$ cat src/rtl/fetch_unit_pf.sv
// Fetch stage with in-order imem request/response, credit-limited prefetch FIFO and redirect flush.
// Optional performance counters are compiled in when FETCH_PERF_CNT_EN is defined.
module fetch_unit_pf #(
    parameter int              XLEN     = 32,
    parameter int              DEPTH    = 4,
    parameter logic [XLEN-1:0] RESET_PC = '0
) (
    input  logic            clk_i,
    input  logic            rst_i,
    output logic            imem_req_o,
    output logic [XLEN-1:0] imem_addr_o,
    input  logic            imem_gnt_i,
    input  logic            imem_rvalid_i,
    input  logic [31:0]     imem_rdata_i,
    input  logic            redirect_i,
    input  logic [XLEN-1:0] redirect_pc_i,
    output logic            instr_valid_o,
    output logic [31:0]     instr_o,
    output logic [XLEN-1:0] instr_pc_o,
    input  logic            instr_ready_i,
    output logic            fault_o,
    output logic [XLEN-1:0] fault_pc_o
`ifdef FETCH_PERF_CNT_EN
    ,
    output logic [31:0]     perf_redirect_o,
    output logic [31:0]     perf_starve_o
`endif
);

    localparam int CW = $clog2(DEPTH + 1);
    localparam int AW = $clog2(DEPTH);

    logic [XLEN-1:0] fetch_pc_q, fetch_pc_d;
    logic [XLEN-1:0] resp_pc_q, resp_pc_d;
    logic [CW-1:0]   outstanding_q, outstanding_d;
    logic [CW-1:0]   discard_q, discard_d;
    logic [CW-1:0]   count_q, count_d;
    logic [AW-1:0]   wr_ptr_q, wr_ptr_d;
    logic [AW-1:0]   rd_ptr_q, rd_ptr_d;
    logic            fault_q, fault_d;
    logic [XLEN-1:0] fault_pc_q, fault_pc_d;

    logic [31:0]     data_mem [DEPTH];
    logic [XLEN-1:0] pc_mem   [DEPTH];

    logic credit_ok;
    logic gnt;
    logic drop;
    logic push;
    logic pop;

    always_comb begin
        // NOTE: every signal assigned here gets a default first so no latch is inferred.
        credit_ok     = ({1'b0, count_q} + {1'b0, outstanding_q}) < (CW + 1)'(DEPTH);
        imem_req_o    = !rst_i && !redirect_i && !fault_q && credit_ok;
        imem_addr_o   = fetch_pc_q;
        gnt           = imem_req_o && imem_gnt_i;
        drop          = imem_rvalid_i && (discard_q != '0);
        push          = imem_rvalid_i && !drop && !redirect_i;
        pop           = (count_q != '0) && instr_ready_i && !redirect_i;

        fetch_pc_d    = fetch_pc_q;
        resp_pc_d     = resp_pc_q;
        wr_ptr_d      = wr_ptr_q;
        rd_ptr_d      = rd_ptr_q;
        fault_d       = fault_q;
        fault_pc_d    = fault_pc_q;
        outstanding_d = outstanding_q + CW'(gnt) - CW'(imem_rvalid_i);
        count_d       = count_q + CW'(push) - CW'(pop);
        discard_d     = drop ? discard_q - CW'(1) : discard_q;

        if (gnt)
            fetch_pc_d = fetch_pc_q + XLEN'(4);
        if (push) begin
            resp_pc_d = resp_pc_q + XLEN'(4);
            wr_ptr_d  = wr_ptr_q + AW'(1);
        end
        if (pop)
            rd_ptr_d = rd_ptr_q + AW'(1);

        // Everything still in flight after this cycle belongs to the old path.
        if (redirect_i) begin
            fetch_pc_d = redirect_pc_i;
            resp_pc_d  = redirect_pc_i;
            discard_d  = outstanding_d;
            count_d    = '0;
            wr_ptr_d   = rd_ptr_q;
            fault_d    = (redirect_pc_i[1:0] != 2'b00);
            if (redirect_pc_i[1:0] != 2'b00)
                fault_pc_d = redirect_pc_i;
        end
    end

    always_ff @(posedge clk_i or posedge rst_i) begin
        // NOTE: state uses non-blocking assignments so every flop samples pre-edge values.
        if (rst_i) begin
            fetch_pc_q    <= RESET_PC;
            resp_pc_q     <= RESET_PC;
            outstanding_q <= '0;
            discard_q     <= '0;
            count_q       <= '0;
            wr_ptr_q      <= '0;
            rd_ptr_q      <= '0;
            fault_q       <= 1'b0;
            fault_pc_q    <= '0;
        end else begin
            fetch_pc_q    <= fetch_pc_d;
            resp_pc_q     <= resp_pc_d;
            outstanding_q <= outstanding_d;
            discard_q     <= discard_d;
            count_q       <= count_d;
            wr_ptr_q      <= wr_ptr_d;
            rd_ptr_q      <= rd_ptr_d;
            fault_q       <= fault_d;
            fault_pc_q    <= fault_pc_d;
        end
    end

    // NOTE: FIFO storage is not reset; the head is masked whenever the FIFO is empty.
    always_ff @(posedge clk_i) begin
        if (push) begin
            data_mem[wr_ptr_q] <= imem_rdata_i;
            pc_mem[wr_ptr_q]   <= resp_pc_q;
        end
    end

    assign instr_valid_o = (count_q != '0);
    assign instr_o       = instr_valid_o ? data_mem[rd_ptr_q] : '0;
    assign instr_pc_o    = instr_valid_o ? pc_mem[rd_ptr_q] : '0;
    assign fault_o       = fault_q;
    assign fault_pc_o    = fault_pc_q;

`ifdef FETCH_PERF_CNT_EN
    logic [31:0] perf_redirect_q, perf_redirect_d;
    logic [31:0] perf_starve_q, perf_starve_d;

    always_comb begin
        perf_redirect_d = perf_redirect_q;
        perf_starve_d   = perf_starve_q;
        if (redirect_i && (perf_redirect_q != '1))
            perf_redirect_d = perf_redirect_q + 32'd1;
        if (instr_ready_i && !instr_valid_o && (perf_starve_q != '1))
            perf_starve_d = perf_starve_q + 32'd1;
    end

    always_ff @(posedge clk_i or posedge rst_i) begin
        if (rst_i) begin
            perf_redirect_q <= '0;
            perf_starve_q   <= '0;
        end else begin
            perf_redirect_q <= perf_redirect_d;
            perf_starve_q   <= perf_starve_d;
        end
    end

    assign perf_redirect_o = perf_redirect_q;
    assign perf_starve_o   = perf_starve_q;
`endif

    a_no_overflow: assert property (@(posedge clk_i) disable iff (rst_i)
        !(push && !pop && (count_q == CW'(DEPTH))));
    a_discard_bound: assert property (@(posedge clk_i) disable iff (rst_i)
        discard_q <= CW'(DEPTH));

endmodule

$ cat config.mk
export PLATFORM = asap7
export DESIGN_NAME = fetch_unit_pf
export DESIGN_NICKNAME = d
export VERILOG_FILES = /design/src/rtl/fetch_unit_pf.sv
export SDC_FILE = /design/constraint.sdc
export NUM_CORES = 1
export LEC_CHECK = 0
export BUFFER_PORTS_ARGS = -buffer_cell BUFx2_ASAP7_75t_R
export CORE_MARGIN = 3
export CORE_UTILIZATION = 54
export CORNER = TC
export CTS_CLUSTER_DIAMETER = 30
export DETAILED_ROUTE_END_ITERATION = 12
export MAX_ROUTING_LAYER = M5
export PLACE_DENSITY_LB_ADDON = 0.15
export SETUP_SLACK_MARGIN = 15.0
export SLEW_MARGIN = 20
export SYNTH_ARGS = -nofsm -noshare
export SYNTH_HDL_FRONTEND = slang
export SYNTH_SLANG_ARGS = --single-unit
$ cat constraint.sdc
# times in ps, capacitances in fF
create_clock -name clk_i -period 690 [get_ports clk_i]
set_input_delay 34.5 -clock clk_i [delete_from_list [all_inputs] [get_ports clk_i]]
set_output_delay 34.5 -clock clk_i [all_outputs]
set_load 5 [all_outputs]
==> impl_metrics.json <==
{
  "reg2reg_depth": 7,
  "p_leak_uw": 0.245,
  "wl_mm": 5.96,
  "layout_common_cells": "BUFx2 (407), NAND2x1 (288), DFFHQNx1 (256), INVx1 (246)",
  "cts.reportedPaths.clkPinSlew_ps": 18,
  "place_congestion": 0.591,
  "maxSlewViolCount": 0,
  "dr_wl_m3_mm": 2.79,
  "drive_gt1_share_pct": 36.3,
  "hold_depth": 4,
  "ant_nets": 0,
  "synth.avg_cell_area_sq_um": 0.129,
  "rows": 79,
  "dp_cells": 2310,
  "diodes": 0,
  "cp_max_fo": 68,
  "postCtsSetupRepairBufs": 0,
  "grt_max_degree": 166,
  "die_w_microns": 27.7,
  "setup_tns_ps": 0,
  "dpl.hpwl_mm": 3.83,
  "pin_count": 201,
  "clock_power_share_pct": 16.9,
  "relSlewSlack_pct": 24.4,
  "fin_area_sq_um": 296,
  "die_h_microns": 27.7,
  "ys_seq_elements": 364,
  "post_drt_via_cell_ratio": 7.43,
  "fin_nets": 2459,
  "cp_data_arrival_time_ps": 597,
  "syn_inst": 1979,
  "h-tree-depth": 1,
  "min_period_ps": 515,
  "wl_m4_microns": 752,
  "power_frac_comb_pct": 44.6,
  "stdcell_count": 2559,
  "synth_flop_cell": "DFFHQNx1",
  "core_sq_um": 463,
  "skew_ps": 10.1,
  "rsz0062_at_grt": "no",
  "post-route-period-util_pct": 74.6,
  "cts-root-buf": "BUFx8",
  "clock_sinks": 364,
  "grt_overflow": 0,
  "finalHoldViolCount": 0,
  "p_seq_share_pct": 38.6,
  "cts_buffers": 21,
  "ir_drop_v": 0.00521,
  "status": "finished, final reports clean",
  "firstDrtPassIters": 4,
  "worst_hold_path_type": "in2reg",
  "worst_pin_slew_ps": 242,
  "setup_slack_ps": 175,
  "yosysWarningCount": 1,
  "path_class": "reg2reg",
  "dpl_cell_area_sq_um": 270,
  "grt_pass1_wl_mm": 9.05,
  "route.detailed.drc": 0,
  "dp_slack_ps": 207,
  "dr_total_vias": 19000,
  "seq_area_frac_synth_pct": 45.3,
  "setup_viol": 0,
  "clk_latency_ps": 92,
  "cts_max_path_buffers": 3,
  "drtIter0Drc": 361,
  "grt_pass1_vias": 16700,
  "fmax_ghz": 1.94,
  "async_flop_share_pct": 29.7,
  "required_ps": 772,
  "grt_usage_pct": 11.5,
  "synth_cell_types": 32,
  "m2_length_mm": 2.31,
  "critPathCaptureType": "register",
  "syn_area_sq_um": 255,
  "area_delta_synth_final_pct": 16.0,
  "cts_tree": "built",
  "final_common_cell": "BUFx2",
  "cp-start-kind": "register",
  "power_switching_share_pct": 35.4,
  "hold_slack_ps": 2.46,
  "die-area_sq_um": 770,
  "port_buffers": 200,
  "wl_per_cell_microns": 2.33,
  "p_int_uw": 1890,
  "initial_utilization_pct": 55.1,
  "maxCapViolCount": 0,
  "p_switching_uw": 1040,
  "power_density_nw_per_um2": 9900
}
state kept, by name (all words and copies together) (netlist names):
signal,cells
discard_q,3
imem_addr_o,32
wr_ptr_q,2
pc_mem,128
fault_o,1
count_q,3
outstanding_q,3
fault_pc_o,32
rd_ptr_q,2
data_mem,128
resp_pc_q,30
cells in the mapped netlist, types with 7 or more instances:
cell,n,area [sq um]
NAND2x1,288,25.2
DFFHQNx1,256,74.6
INVx1,248,10.8
AO21x1,220,19.2
OA21x2,220,22.5
BUFx2,152,11.1
OA211x2,130,15.2
DFFASRHQNx1,108,40.9
NOR2x1,87,7.61
AND3x1,75,6.56
AO32x1,41,4.78
OR3x1,25,2.19
AND2x2,22,1.92
AOI21x1,17,1.98
OR4x1,16,1.63
OR2x2,14,1.22
AND4x1,11,1.12
XNOR2x2,11,1.76
AO221x1,8,1.17
OR5x1,7,0.816
stage by stage:
| step | utilization, % | total power (uW) |
|---|---|---|
| after floorplan | - | 2200 |
| after global placement | 58.3 | 2410 |
| after detailed placement | 58.3 | 2420 |
| after CTS | 63.4 | 2940 |
| after global routing | 64.0 | 3030 |
| final | 64.0 | 2930 |
critical path, cell delays in order (launching register included):
cell,delay (ps)
DFFASRHQNx1,70
AND4x1,89
AND2x2,101
AND3x1,39
BUFx3,88
NOR2x1,31
AO21x1,28
BUFx2,20
routing by layer:
layer	GRT usage, %	part of all wire (%)
M6	-	0
M2	21.1	39
M5	1.12	1.8
M3	17.5	47
M7	-	0
M4	3.43	13
power groups by stage:
| stage | clock (uW) | sequential (uW) | combinational [uW] |
|---|---|---|---|
| 6_report | 494 | 1130 | 1310 |
| 4_1_cts | 498 | 1130 | 1310 |
| 2_1_floorplan | 0 | 1130 | 1070 |
| 3_3_place_gp | 0 | 1150 | 1260 |
| 3_5_place_dp | 0 | 1150 | 1270 |
| 5_1_grt | 515 | 1140 | 1370 |
final cells by class:
type                            instances  area (sq um)
Clock buffer                           32          8.72
Clock inverter                          5         0.656
Fill cell                            2408           167
Inverter                              248          10.9
Multi-Input combinational cell       1212           118
Sequential cell                       364           116
Tap cell                              158          4.61
Tie cell                              108          4.72
Timing Repair Buffer                  432          33.5
cells by family (layout without fill, tap and decap cells):
group / after synthesis / count (layout) / synth area share [%]
AO/OA/AOI/OAI: 647 / 647 / 25.9
XOR/XNOR: 12 / 12 / 0.754
adder cells (fa/ha/maj): 3 / 3 / 0.211
buffers and inverters: 402 / 717 / 8.67
flip-flops: 364 / 364 / 45.3
other: 1 / 108 / 0.0171
AND/OR/NAND/NOR: 550 / 550 / 19.1
final timing paths:
kind                                              end                startpoint  slack (ps)
min                         data_mem[2][11]$_DFFE_PP_          imem_rdata_i[11]           2
max                         data_mem[2][21]$_DFFE_PP_  discard_q[0]$_DFFE_PP0P_         175
min reg2reg                   pc_mem[2][10]$_DFFE_PP_   pc_mem[2][10]$_DFFE_PP_          53
min in group asynchronous  fault_pc_o[27]$_DFFE_PP0P_                     rst_i           4
max in group asynchronous   fault_pc_o[1]$_DFFE_PP0P_                     rst_i         505
max reg2reg                 data_mem[2][21]$_DFFE_PP_  discard_q[0]$_DFFE_PP0P_         175
repair_timing:
action                                  CTS  global route
hold buffers                            198             7
endpoints found under the setup margin    0             0
hold endpoints to repair                266            11
gates resized for setup                   0             0
Note: power is estimated with default switching activity, not from simulation.
